This run uses the IHP SG13G2 PDK with a modified .lib file. The gates' delay, capacitance and power values were changed, so the results differ from those of the original IHP SG13G2. The other PDK files (.lef, .gds, wire RC) are unchanged.

`src/rtl/three_input_gate_sweep_ctrl.sv`:
```
// Self-test sequencer: walks the three-input gate through all 32 {code,c,b,a} vectors and
// captures o_f into a truth table. Define THREE_INPUT_GATE_SWEEP_CHECK_EN for the pass/fail compare.
module three_input_gate_sweep_ctrl #(
  parameter int SETTLE_CYCLES = 2
) (
  input  logic        i_clk,
  input  logic        i_rst,
  input  logic        i_start,
  input  logic        i_abort,
  input  logic        i_f,
`ifdef THREE_INPUT_GATE_SWEEP_CHECK_EN
  input  logic [31:0] i_expected,
`endif
  output logic        o_a,
  output logic        o_b,
  output logic        o_c,
  output logic [1:0]  o_code,
  output logic        o_busy,
  output logic        o_done,
  output logic [31:0] o_table
`ifdef THREE_INPUT_GATE_SWEEP_CHECK_EN
  ,
  output logic        o_pass,
  output logic [4:0]  o_err_idx
`endif
);

  typedef enum logic [1:0] {
    S_IDLE,
    S_DRIVE,
    S_SAMPLE,
    S_DONE
  } state_t;

  localparam logic [3:0] CNT_LAST = 4'(SETTLE_CYCLES - 1);

  state_t      state;
  state_t      next_state;
  logic [4:0]  idx;
  logic [3:0]  cnt;
  logic        start_sweep;
  logic        do_sample;

  always_comb begin
    next_state  = state;
    start_sweep = 1'b0;
    do_sample   = 1'b0;
    case (state)
      S_IDLE: begin
        if (i_start) begin
          next_state  = S_DRIVE;
          start_sweep = 1'b1;
        end
      end
      S_DRIVE: begin
        if (i_abort)              next_state = S_IDLE;
        else if (cnt == CNT_LAST) next_state = S_SAMPLE;
      end
      S_SAMPLE: begin
        // An abort here drops the pending sample so bits >= idx stay clear.
        if (i_abort) begin
          next_state = S_IDLE;
        end else begin
          do_sample  = 1'b1;
          next_state = (idx == 5'd31) ? S_DONE : S_DRIVE;
        end
      end
      S_DONE:  next_state = S_IDLE;
      default: next_state = S_IDLE;
    endcase
  end

  always_ff @(posedge i_clk or posedge i_rst) begin
    if (i_rst) state <= S_IDLE;
    else       state <= next_state;
  end

  // idx only advances below 31, so the final vector stays on the gate after DONE.
  always_ff @(posedge i_clk or posedge i_rst) begin
    if (i_rst) begin
      idx     <= '0;
      cnt     <= '0;
      o_table <= '0;
    end else if (start_sweep) begin
      idx     <= '0;
      cnt     <= '0;
      o_table <= '0;
    end else if (do_sample) begin
      o_table[idx] <= i_f;
      cnt          <= '0;
      if (idx != 5'd31) idx <= idx + 5'd1;
    end else if (state == S_DRIVE) begin
      cnt <= cnt + 4'd1;
    end
  end

  assign o_a    = idx[0];
  assign o_b    = idx[1];
  assign o_c    = idx[2];
  assign o_code = idx[4:3];
  assign o_busy = (state != S_IDLE);
  assign o_done = (state == S_DONE);

`ifdef THREE_INPUT_GATE_SWEEP_CHECK_EN
  logic [31:0] mismatch;
  logic [4:0]  first_err;

  // Descending scan leaves the lowest mismatching bit position in first_err.
  always_comb begin
    mismatch  = o_table ^ i_expected;
    first_err = '0;
    for (int i = 31; i >= 0; i--) begin
      if (mismatch[i]) first_err = 5'(i);
    end
  end

  always_ff @(posedge i_clk or posedge i_rst) begin
    if (i_rst) begin
      o_pass    <= 1'b0;
      o_err_idx <= '0;
    end else if (start_sweep) begin
      o_pass    <= 1'b0;
      o_err_idx <= '0;
    end else if (state == S_DONE) begin
      o_pass    <= (mismatch == 32'd0);
      o_err_idx <= first_err;
    end
  end
`endif

endmodule

```
`config.mk`:
```
export PLATFORM = ihp-sg13g2
export DESIGN_NAME = three_input_gate_sweep_ctrl
export DESIGN_NICKNAME = d
export VERILOG_FILES = /design/src/rtl/three_input_gate_sweep_ctrl.sv
export SDC_FILE = /design/constraint.sdc
export NUM_CORES = 1
export LEC_CHECK = 0
export ABC_AREA = 1
export BUFFER_PORTS_ARGS = -buffer_cell sg13g2_buf_4
export CORE_UTILIZATION = 50
export DETAILED_ROUTE_END_ITERATION = 7
export GPL_TIMING_DRIVEN = 0
export LIB_FILES = /design/modified/sg13g2_stdcell_typ_1p20V_25C.lib
export PLACE_DENSITY_LB_ADDON = 0.1
export SYNTH_ARGS = -nofsm -noshare
export SYNTH_HDL_FRONTEND = slang
export SYNTH_SLANG_ARGS = --single-unit
```
`constraint.sdc`:
```
create_clock -name i_clk -period 0.8 [get_ports i_clk]
set_input_delay 0.08 -clock i_clk [delete_from_list [all_inputs] [get_ports i_clk]]
set_output_delay 0.08 -clock i_clk [all_outputs]
set_load 0.02 [all_outputs]
```
`ihp-sg13g2_excerpts/config.mk`:
```
# Excerpt of ihp-sg13g2/config.mk
# The design's config.mk overrides what is set with ?=.
export DONT_USE_CELLS += \
sg13g2_lgcp_1 \
sg13g2_sighold \
sg13g2_slgcp_1 \
sg13g2_dfrbp_2
export MIN_ROUTING_LAYER    ?= Metal2
export MAX_ROUTING_LAYER    ?= Metal5
```
`ihp-sg13g2_excerpts/tech.lef`:
```
# Excerpt of ihp-sg13g2/lef/sg13g2_tech.lef
LAYER Metal2
  TYPE ROUTING ;
  DIRECTION VERTICAL ;
  PITCH 0.48 ;
  WIDTH 0.20 ;
END Metal2
LAYER Metal3
  TYPE ROUTING ;
  DIRECTION HORIZONTAL ;
  PITCH 0.42 ;
  WIDTH 0.20 ;
END Metal3
LAYER Metal4
  TYPE ROUTING ;
  DIRECTION VERTICAL ;
  PITCH 0.48 ;
  WIDTH 0.20 ;
END Metal4
LAYER Metal5
  TYPE ROUTING ;
  DIRECTION HORIZONTAL ;
  PITCH 0.42 ;
  WIDTH 0.20 ;
END Metal5
# Excerpt of ihp-sg13g2/lef/sg13g2_stdcell.lef
SITE CoreSite
  CLASS CORE ;
  SIZE 0.48 BY 3.78 ;
END CoreSite
```
`ihp-sg13g2_excerpts/setRC.tcl`:
```
# Excerpt of ihp-sg13g2/setRC.tcl
# kohm/um and pF/um, for estimates until the routed wires are extracted.
set_layer_rc -layer Metal2 -resistance 2.53519E-03 -capacitance 1.69121E-04
set_layer_rc -layer Metal3 -resistance 1.54329E-03 -capacitance 1.82832E-04
set_layer_rc -layer Metal4 -resistance 6.31424E-04 -capacitance 1.66454E-04
set_layer_rc -layer Metal5 -resistance 6.84051E-04 -capacitance 8.57431E-05
set_wire_rc -signal -resistance 2.07259E-03 -capacitance 1.73072E-04
set_wire_rc -clock -resistance 2.48603E-03 -capacitance 1.44812E-04
```
`ihp-sg13g2_excerpts/modified/cells.lib`:
```
/* modified .lib: these are not the original PDK's values */
/* An excerpt, not the whole library; the values are the modified ones that the flow read. Cells:
   for some kinds of gate, the type with the most instances after synthesis of run 1. Some cells of
   the worst setup path after synthesis of run 1 are included. Delay tables are given for some arcs
   of that path, cut to the rows and columns near its slews and loads. Of an arc's conditions, only
   those that set its delay on the path are kept. Further tables are examples, with their first few
   index points only. Other cells, attributes and tables are omitted. */
/* /design/modified/sg13g2_stdcell_typ_1p20V_25C.lib (modified) */
library (sg13g2_stdcell_typ_1p20V_25C) {
  delay_model : table_lookup;
  capacitive_load_unit (1,pf);
  leakage_power_unit : "1pW";
  time_unit : "1ns";
  voltage_unit : "1V";
  nom_voltage : 1.2;
  power_lut_template (POWER_7x7ds1) {
    variable_1 : input_transition_time;
    variable_2 : total_output_net_capacitance;
  }
  lu_table_template (TIMING_DELAY_7x7ds1) {
    variable_1 : input_net_transition;
    variable_2 : total_output_net_capacitance;
  }
  power_lut_template (passive_POWER_7x1ds1) {
    variable_1 : input_transition_time;
  }
  cell (sg13g2_a21oi_1) {
    area : 9.072;
    cell_leakage_power : 191.177;
    pin (Y) {
      direction : "output";
      function : "!((A1*A2)+B1)";
      timing () {
        related_pin : "B1";
        timing_sense : negative_unate;
        timing_type : combinational;
        when : "(A1 * !A2)";
        cell_fall (TIMING_DELAY_7x7ds1) {
          index_1 ("0.0186, 0.0966");
          index_2 ("0.001, 0.0234");
          values ( \
            "0.0264907, 0.0884802", \
            "0.0524177, 0.143422" \
          );
        }
      }
      internal_power () {
        related_pin : "B1";
        rise_power (POWER_7x7ds1) {
          index_1 ("0.0186, 0.0966");
          index_2 ("0.001, 0.0234");
          values ( \
            "0.00280007, 0.00335874", \
            "0.00272585, 0.00304801" \
          );
        }
      }
    }
    pin (A1) {
      direction : "input";
      capacitance : 0.00220016;
    }
    pin (A2) {
      direction : "input";
      capacitance : 0.00222613;
    }
    pin (B1) {
      direction : "input";
      capacitance : 0.00210115;
    }
  }
  cell (sg13g2_buf_2) {
    area : 9.072;
    cell_leakage_power : 357.644;
    pin (X) {
      direction : "output";
      function : "A";
    }
    pin (A) {
      direction : "input";
      capacitance : 0.00235733;
    }
  }
  cell (sg13g2_buf_4) {
    area : 14.5152;
    pin (X) {
      direction : "output";
      function : "A";
      timing () {
        related_pin : "A";
        timing_sense : positive_unate;
        timing_type : combinational;
        cell_fall (TIMING_DELAY_7x7ds1) {
          index_1 ("0.0966, 0.174");
          index_2 ("0.001, 0.0936, 0.156");
          values ( \
            "0.0888621, 0.146899, 0.178556", \
            "0.110827, 0.170721, 0.20235" \
          );
        }
      }
    }
    pin (A) {
      direction : "input";
      capacitance : 0.00333193;
    }
  }
  cell (sg13g2_dfrbpq_1) {
    area : 48.9888;
    cell_leakage_power : 1118.03;
    pin (Q) {
      direction : "output";
      function : "IQ";
      timing () {
        related_pin : "CLK";
        timing_sense : non_unate;
        timing_type : rising_edge;
        cell_rise (TIMING_DELAY_7x7ds1) {
          index_1 ("0.0186, 0.0966");
          index_2 ("0.001, 0.0234");
          values ( \
            "0.126613, 0.17946", \
            "0.157045, 0.210359" \
          );
        }
      }
    }
    pin (CLK) {
      direction : "input";
      capacitance : 0.00191108;
      internal_power () {
        rise_power (passive_POWER_7x1ds1) {
          index_1 ("0.0186, 0.0966");
          values ( \
            "0.0144713, 0.0139653" \
          );
        }
      }
    }
    pin (D) {
      direction : "input";
      capacitance : 0.000979538;
    }
    pin (RESET_B) {
      direction : "input";
      capacitance : 0.0035098;
    }
    ff (IQ,IQN) {
      clear : "RESET_B'";
      clocked_on : "CLK";
      next_state : "D";
    }
  }
  cell (sg13g2_inv_1) {
    area : 5.4432;
    cell_leakage_power : 124.746;
    pin (Y) {
      direction : "output";
      function : "!(A)";
    }
    pin (A) {
      direction : "input";
      capacitance : 0.00275275;
    }
  }
  cell (sg13g2_inv_4) {
    area : 10.8864;
    pin (Y) {
      direction : "output";
      function : "!(A)";
      timing () {
        related_pin : "A";
        timing_sense : negative_unate;
        timing_type : combinational;
        cell_fall (TIMING_DELAY_7x7ds1) {
          index_1 ("0.0186, 0.0966");
          index_2 ("0.001, 0.0936");
          values ( \
            "0.0134996, 0.0598549", \
            "0.0265436, 0.0976719" \
          );
        }
      }
    }
    pin (A) {
      direction : "input";
      capacitance : 0.0107723;
    }
  }
  cell (sg13g2_nand2_2) {
    area : 10.8864;
    cell_leakage_power : 345.279;
    pin (Y) {
      direction : "output";
      function : "!(A*B)";
      timing () {
        related_pin : "A";
        timing_sense : negative_unate;
        timing_type : combinational;
        cell_fall (TIMING_DELAY_7x7ds1) {
          index_1 ("0.0966, 0.174");
          index_2 ("0.001, 0.0468, 0.078");
          values ( \
            "0.0574238, 0.200464, 0.279885", \
            "0.0713421, 0.242895, 0.327188" \
          );
        }
      }
    }
    pin (A) {
      direction : "input";
      capacitance : 0.00441738;
    }
    pin (B) {
      direction : "input";
      capacitance : 0.00451337;
    }
  }
  cell (sg13g2_nor2_1) {
    area : 7.2576;
    cell_leakage_power : 100.337;
    pin (Y) {
      direction : "output";
      function : "!(A+B)";
      internal_power () {
        related_pin : "B";
        rise_power (POWER_7x7ds1) {
          index_1 ("0.0186, 0.0966, 0.174");
          index_2 ("0.001, 0.0234, 0.039");
          values ( \
            "0.0019538, 0.00231924, 0.00232143", \
            "0.00188083, 0.00209769, 0.00212875", \
            "0.00201561, 0.00207834, 0.00209499" \
          );
        }
      }
    }
    pin (A) {
      direction : "input";
      capacitance : 0.00288865;
    }
    pin (B) {
      direction : "input";
      capacitance : 0.00277311;
    }
  }
  cell (sg13g2_nor3_2) {
    area : 16.3296;
    pin (Y) {
      direction : "output";
      function : "!(A+B+C)";
      timing () {
        related_pin : "C";
        timing_sense : negative_unate;
        timing_type : combinational;
        cell_rise (TIMING_DELAY_7x7ds1) {
          index_1 ("0.0186, 0.0966");
          index_2 ("0.001, 0.0468, 0.078");
          values ( \
            "0.0314826, 0.172398, 0.265716", \
            "0.0472786, 0.192331, 0.286137" \
          );
        }
      }
    }
    pin (A) {
      direction : "input";
      capacitance : 0.00547171;
    }
    pin (B) {
      direction : "input";
      capacitance : 0.00546421;
    }
    pin (C) {
      direction : "input";
      capacitance : 0.00529326;
    }
  }
  cell (sg13g2_xnor2_1) {
    area : 14.5152;
    cell_leakage_power : 449.912;
    pin (Y) {
      direction : "output";
      function : "!(A^B)";
      timing () {
        related_pin : "A";
        timing_sense : non_unate;
        timing_type : combinational;
        cell_rise (TIMING_DELAY_7x7ds1) {
          index_1 ("0.0186, 0.0966, 0.174");
          index_2 ("0.001, 0.0234, 0.039");
          values ( \
            "0.0397092, 0.136083, 0.201733", \
            "0.0598146, 0.159566, 0.225482", \
            "0.0723045, 0.179848, 0.246333" \
          );
        }
      }
    }
    pin (A) {
      direction : "input";
      capacitance : 0.00393525;
    }
    pin (B) {
      direction : "input";
      capacitance : 0.00356182;
    }
  }
}
```
Results with the modified .lib:
The excerpt's cells in the synthesized netlist of run 1 --
Cells by type:
- nor2_1 | number 91, area 660.4 µm²
- dfrbpq_1 | number 43, area 2106.5 µm²
- a21oi_1 | number 33, area 299.4 µm²
- inv_1 | number 22, area 119.8 µm²
- nand2_2 | number 5, area 54.4 µm²
- buf_2 | number 5, area 45.4 µm²
- buf_4 | number 3, area 43.5 µm²
- xnor2_1 | number 2, area 29.0 µm²
- nor3_2 | number 1, area 16.3 µm²
- inv_4 | number 1, area 10.9 µm²
- types not in the excerpt (10) | number 71, area 647.7 µm²
- total | number 277, area 4033.4 µm²

Slew, load and delay along the worst setup path after synthesis of run 1 --
Ideal clock, no wire load.
Launch: path kind register to register, launch clock arrival 0.0000 ns
Arc by arc:
- dfrbpq_1 | pins CLK->Q, edge in and out rise->rise, slew at the input 0.0000 ns, fanout 4, output load 0.0195 pF, arc delay 0.1629 ns
- inv_4 | pins A->Y, edge in and out rise->fall, slew at the input 0.0714 ns, fanout 2, output load 0.0080 pF, arc delay 0.0271 ns
- nor3_2 | pins C->Y, edge in and out fall->rise, slew at the input 0.0177 ns, fanout 6, output load 0.0264 pF, arc delay 0.1093 ns
- nand2_2 | pins A->Y, edge in and out rise->fall, slew at the input 0.1346 ns, fanout 7, output load 0.0194 pF, arc delay 0.1274 ns
- buf_4 | pins A->X, edge in and out fall->fall, slew at the input 0.1017 ns, fanout 10, output load 0.0334 pF, arc delay 0.1107 ns
- nor2_2 | pins B->Y, edge in and out fall->rise, slew at the input 0.0376 ns, fanout 1, output load 0.0022 pF, arc delay 0.0270 ns
- a21oi_1 | pins B1->Y, edge in and out rise->fall, slew at the input 0.0210 ns, fanout 1, output load 0.0027 pF, arc delay 0.0321 ns
- nor2_1 | pins B->Y, edge in and out fall->rise, slew at the input 0.0563 ns, fanout 1, output load 0.0010 pF, arc delay 0.0315 ns
At the end point: arrival 0.6281 ns, required time 0.7053 ns, path slack 0.0772 ns

Results with the modified .lib:
==> impl_metrics.toml, run 1 <==
[layout]
finalNonFillerCells = 373
antenna_cells = 0
nets = 375
drive_above_1_share_pct = 40.75
areaGrowthSynthToFinish_pct = 43.77

[placed_design]
io_buffers = 43
dp_hpwl_um = 6144
pre_cts_ws_ns = -0.2821
gp_congestion = 0.5168
dp.cells = 339

[drt]
wire_per_inst_um = 24.11
dr_total_vias = 2165
drt_iter0_drc = 113
antenna_left = 0
drc_errors = 0
wl_metal2_um = 4765
via_per_inst = 5.804
dr.pass1.iters = 4
wl_metal3_um = 3735
routed_wl_um = 8992
top_layer = "Metal5"
wl_metal4_um = 447

[worst_setup_path]
r2r_cells = 8
crit_start = "state[1]"
worstPathRequired_ns = 0.89
reg2reg_from = "state[1]"
critPathMaxFanout = 3
crit_path_end = "o_table[24]"
arrival_ns = 0.88
reg2reg_slack_ns = 0.01
critPathLaunchType = "register"
rr_endpoint = "o_table[24]"
crit_type = "reg2reg"
cp-end-kind = "register"

[yosys]
synth_top_area_share_pct = 52.23
ys.flop_type = "dfrbpq_1"
netlist_instances = 277
yosys.cell_types.count = 20
synth_most_common_cell = "nor2_1"
netlist_area_um2 = 4033
yosys_register_bits = 43
syn_nets = 282
synthTopCellsByArea = "dfrbpq_1 (52%), nor2_1 (16%), nor3_1 (11%)"
synth_commonest_cells = "nor2_1 (91), nor3_1 (47), dfrbpq_1 (43)"
yosysWarnings = 1
yosys.area.top_type = "dfrbpq_1"
yosysSeqAreaShare_pct = 52.23
syn_avg_cell_area_um2 = 14.56

[floorplan]
die_x_um = 124.8
taps = 0
initial_core_util_pct = 51.96
ios = 44
num_rows = 23
dieArea_um2 = 15580
die_height_um = 124.8
core_area_um2 = 7762

[worst_hold_path]
hp-class = "in2reg"

[job]
max_cap_violations = 0

[sta]
setup_violations = 0
relSlewSlack_pct = 93.11
worst_slack_ns = 0.01071
period_minus_slack_ns = 0.7893
fin_skew_ns = 0.003632
worst_slew_pin_slew_ns = 0.1727
final-hold-violation-count = 0
setup-tns-final_ns = 0
fmax_ghz = 1.267
drv_slew = 0
rsz0062_at_grt = "yes"
drv_fanout = 0
post-route-period-util_pct = 98.66

[clock_tree]
cts_root_buf = "buf_4"
hold_buffers = 0
path_clk_slew_ns = 0.03
cts_buffer_depth = 2
numCtsBuffers = 9
cts_tree = "done"
insertion_delay_ns = 0.19
cts_sinks = 43
htreeDepth = 3

[outcome]
status = "complete, no violations"

[pwr]
finalPower_mw = 7.307
total_leakage_power_nw = 330.7
vdd_drop_max_mv = 19.07
p_per_area_nw_per_um2 = 1260

[global_routing]
antenna_found_initial = 0
grt_max_degree = 9
grt.total_usage_pct = 7.864
first_global_vias = 2134
grt_pass1_wl_um = 13590
globalRoute.totalOverflow = 0
-- worst min path at each step --
stage                  from       end  slack [ns]  depth (start not counted)
finish              i_start  state[1]        0.03                          3
global route        i_start  state[1]       0.007                          3
CTS                 i_start  state[1]        0.02                          3
detailed placement  i_start  state[1]        0.22                          3
global placement    i_start  state[1]        0.22                          3
floorplan           i_start  state[1]        0.16                          2
-- power by group --
group / internal [mW] / switching, mW
registers: 4.23 / 0.116
logic: 0.985 / 0.951
clock network: 0.618 / 0.410
total: 5.83 / 1.48
-- kinds of logic after synthesis --
group	count (synthesis)	share of synthesized area, %
flops	43	52.23
simple gates	161	32.52
compound gates	33	7.422
buf+inv	38	7.108
xor+xnor	2	0.7197
-- cells in the final DEF (no fill, tap or decap), types with 4 or more instances in the layout --
| cell type | synthesis | routed |
|---|---|---|
| dfrbpq_1 | 43 | 39 |
| buf_4 | 3 | 54 |
| buf_8 | 1 | 12 |
| nor3_1 | 47 | 29 |
| a21oi_2 | 0 | 13 |
| nand2_2 | 5 | 6 |
| inv_2 | 3 | 6 |
| inv_1 | 22 | 18 |
| nor2_1 | 91 | 77 |
| nor3_2 | 1 | 19 |
| nor2_2 | 2 | 16 |
| buf_1 | 3 | 24 |
| buf_16 | 0 | 6 |
| nand2_1 | 5 | 4 |
| buf_2 | 5 | 12 |
| dfrbpq_2 | 0 | 4 |
| nor2b_1 | 6 | 5 |
| a21oi_1 | 33 | 20 |
-- layer usage --
| metal | global-route usage (%) | up-vias |
|---|---|---|
| Metal5 | 0 | - |
| Metal1 | - | 1120 |
| Metal3 | 11.97 | 74 |
| Metal2 | 20.40 | 968 |
| Metal4 | 0.1840 | 3 |
-- area by class of cell --
| cell class | count | area (µm²) |
|---|---|---|
| plain buffers | 12 | 225.0 |
| clock buffers | 14 | 166.9 |
| fillers | 330 | 1963 |
| inverters | 26 | 163.3 |
| multi-input cells | 196 | 1900 |
| flip-flops and latches | 43 | 2114 |
| repair buffers | 82 | 1230 |
-- metrics by stage --
| step | hold WS, ns | util, % | instance area, µm² |
|---|---|---|---|
| floorplan | 0.1614 | - | 4033 |
| global placement | 0.2246 | 60.00 | 4658 |
| detailed placement | 0.2243 | 61.78 | 4795 |
| CTS | 0.02247 | 68.30 | 5302 |
| global route | 0.006548 | 74.71 | 5799 |
| finish | 0.03423 | 74.71 | 5799 |
-- critical path, stage by stage, from the launching register on --
cell and delay (ns):
dfrbpq_2 0.17, inv_4 0.02, nor3_2 0.05, buf_2 0.08
nand2_2 0.09, buf_8 0.10, buf_1 0.08, nor3_2 0.08
nor2_1 0.03
-- repair_timing --
item	CTS	global route
resized for setup	45	67
pin swaps	8	13
gates cloned	0	0
setup buffers	14	7
setup endpoints to repair	43	36
-- flip-flops by register name, summed over array words and instances (netlist names) --
| signal | flops |
|---|---|
| state | 2 |
| cnt | 4 |
| o_table | 32 |
| idx | 5 |
No activity file was read; power rests on OpenSTA's default activity.
==> inputs of run 2 (changes only) <==
--- a/config.mk
+++ b/config.mk
@@ -7,7 +7,7 @@
 export LEC_CHECK = 0
 export ABC_AREA = 1
 export BUFFER_PORTS_ARGS = -buffer_cell sg13g2_buf_4
-export CORE_UTILIZATION = 50
+export CORE_UTILIZATION = 60
 export DETAILED_ROUTE_END_ITERATION = 7
 export GPL_TIMING_DRIVEN = 0
 export LIB_FILES = /design/modified/sg13g2_stdcell_typ_1p20V_25C.lib
==> constraint.sdc (replaced) <==
create_clock -name i_clk -period 1.02 [get_ports i_clk]
set_input_delay 0.102 -clock i_clk [delete_from_list [all_inputs] [get_ports i_clk]]
set_output_delay 0.102 -clock i_clk [all_outputs]
set_load 0.02 [all_outputs]
Results with the modified .lib:
==> impl_metrics.toml, run 2 (synthesis results as in run 1) <==
[outcome]
status = "complete, no violations"

[placed_design]
io_buffers = 43
pre_cts_ws_ns = -0.03530
dp_hpwl_um = 6145
gp_congestion = 0.5136

[drt]
dr.pass1.iters = 4
drc_errors = 0
antenna_left = 0
wire_per_inst_um = 22.52
routed_wl_um = 8108
drt_iter0_drc = 202
via_per_inst = 5.764
dr_total_vias = 2075

[sta]
fmax_ghz = 1.068
fin_skew_ns = 0.005665
holdWs_ns = 0.04576
post-route-period-util_pct = 91.83
drv_slew = 0
period_minus_slack_ns = 0.9367
final-hold-violation-count = 0
relSlewSlack_pct = 91.67
rsz0062_at_grt = "no"
drv_fanout = 0
setup_violations = 0
worst_slew_pin_slew_ns = 0.2089
worst_slack_ns = 0.08335

[floorplan]
die_x_um = 117.0
num_rows = 21
die_height_um = 117.0
taps = 0
ios = 44
initial_core_util_pct = 62.27
dieArea_um2 = 13690
core_area_um2 = 6477

[worst_hold_path]
holdPathStages = 3
hp-class = "in2reg"
hp-start = "i_start"

[layout]
nFillCells = 303
largest_reg_flops = 32
most-common-layout-cells = "nor2_1 (91), buf_4 (55), nor3_1 (47)"
areaGrowthSynthToFinish_pct = 24.43
nets = 362
antenna_cells = 0
top_regs = "o_table: 32 flops, idx: 5 flops, cnt: 4 flops"
drive_above_1_share_pct = 21.39
final_common_cell = "nor2_1"
top_register = "o_table"

[pwr]
p_sw_mw = 1.043
combPwrFrac_pct = 20.7
seqPwrFrac_pct = 64.0
switching_share_pct = 19.72
pwr-share-clk_pct = 15.2
p_int_mw = 4.244
total_leakage_power_nw = 230.0
p_per_area_nw_per_um2 = 1054
vdd_drop_max_mv = 6.393

[clock_tree]
cts_sinks = 43
cts_buffer_depth = 2
numCtsBuffers = 9
path_clk_slew_ns = 0.04
cts_tree = "done"
htreeDepth = 3
insertion_delay_ns = 0.20
cts_root_buf = "buf_4"
hold_buffers = 0

[global_routing]
grt_max_degree = 9
globalRoute.totalOverflow = 0
first_global_vias = 2059
antenna_found_initial = 0
grt_pass1_wl_um = 12780
grt.total_usage_pct = 8.497

[worst_setup_path]
crit_type = "reg2reg"
worstPathRequired_ns = 1.12
arrival_ns = 1.04
crit_start = "state[1]"
cp-end-kind = "register"
critPathLaunchType = "register"
r2r_cells = 7
critPathMaxFanout = 8
reg2reg_from = "state[1]"

[job]
max_cap_violations = 0
[run 2: metrics by stage]
step / cell area [µm²] / util (%) / std cells / power (mW) / TNS (ns)
CTS: 4971 / 76.75 / 354 / 5.280 / 0
finish: 5019 / 77.48 / 360 / 5.287 / 0
detailed placement: 4795 / 74.03 / 339 / 4.484 / -0.2244
floorplan: 4033 / - / 277 / 4.054 / 0
global placement: 4658 / 71.90 / 320 / 4.401 / 0
global route: 5019 / 77.48 / 360 / 5.491 / 0
[run 2: layout make-up]
class | instances | area, µm² | area share (%)
Buffer | 12 | 134.3 | 2.675
Clock buffer | 14 | 166.9 | 3.326
Inverter | 26 | 152.4 | 3.037
Multi-Input combinational cell | 196 | 1640 | 32.68
Sequential cell | 43 | 2107 | 41.97
Timing Repair Buffer | 69 | 818.3 | 16.31
[run 2: worst max-delay path, stage by stage (launching register included)]
cell and delay, ns:
dfrbpq_1 0.19, inv_4 0.03, nor3_2 0.13, nand2_2 0.11
buf_4 0.09, buf_1 0.16, nor3_1 0.10, nor2_1 0.03
[run 2: path summary, 6_finish.rpt]
check	endpoint	slack (ns)
max	o_table[6]	0.08
min	state[1]	0.05
max reg2reg	o_table[6]	0.08
min reg2reg	cnt[2]	0.24
max in group asynchronous	o_table[16]	0.55
min in group asynchronous	o_table[9]	0.23
[run 2: power groups by stage]
stage,Sequential (mW),Clock (mW),Combinational (mW)
finish,3.39,0.806,1.10
CTS,3.38,0.819,1.08
detailed placement,3.42,0,1.07
global placement,3.43,0,0.971
floorplan,3.46,0,0.592
global route,3.40,0.882,1.21
[run 2: layer usage]
layer / up-vias / part of all wire (%) / routed length (µm) / GRT usage (%)
Metal1: 1095 / - / - / -
Metal2: 926 / 52 / 4216 / 22.77
Metal3: 54 / 43 / 3461 / 12.28
Metal4: 0 / 5.3 / 430 / 0.3823
Metal5: - / 0 / 0 / 0
[run 2: what timing repair did]
action                                  in CTS  in global routing
resized for setup                            1                  2
setup buffers                                1                  6
pin swaps                                    1                  4
endpoints found under the setup margin      25                 28
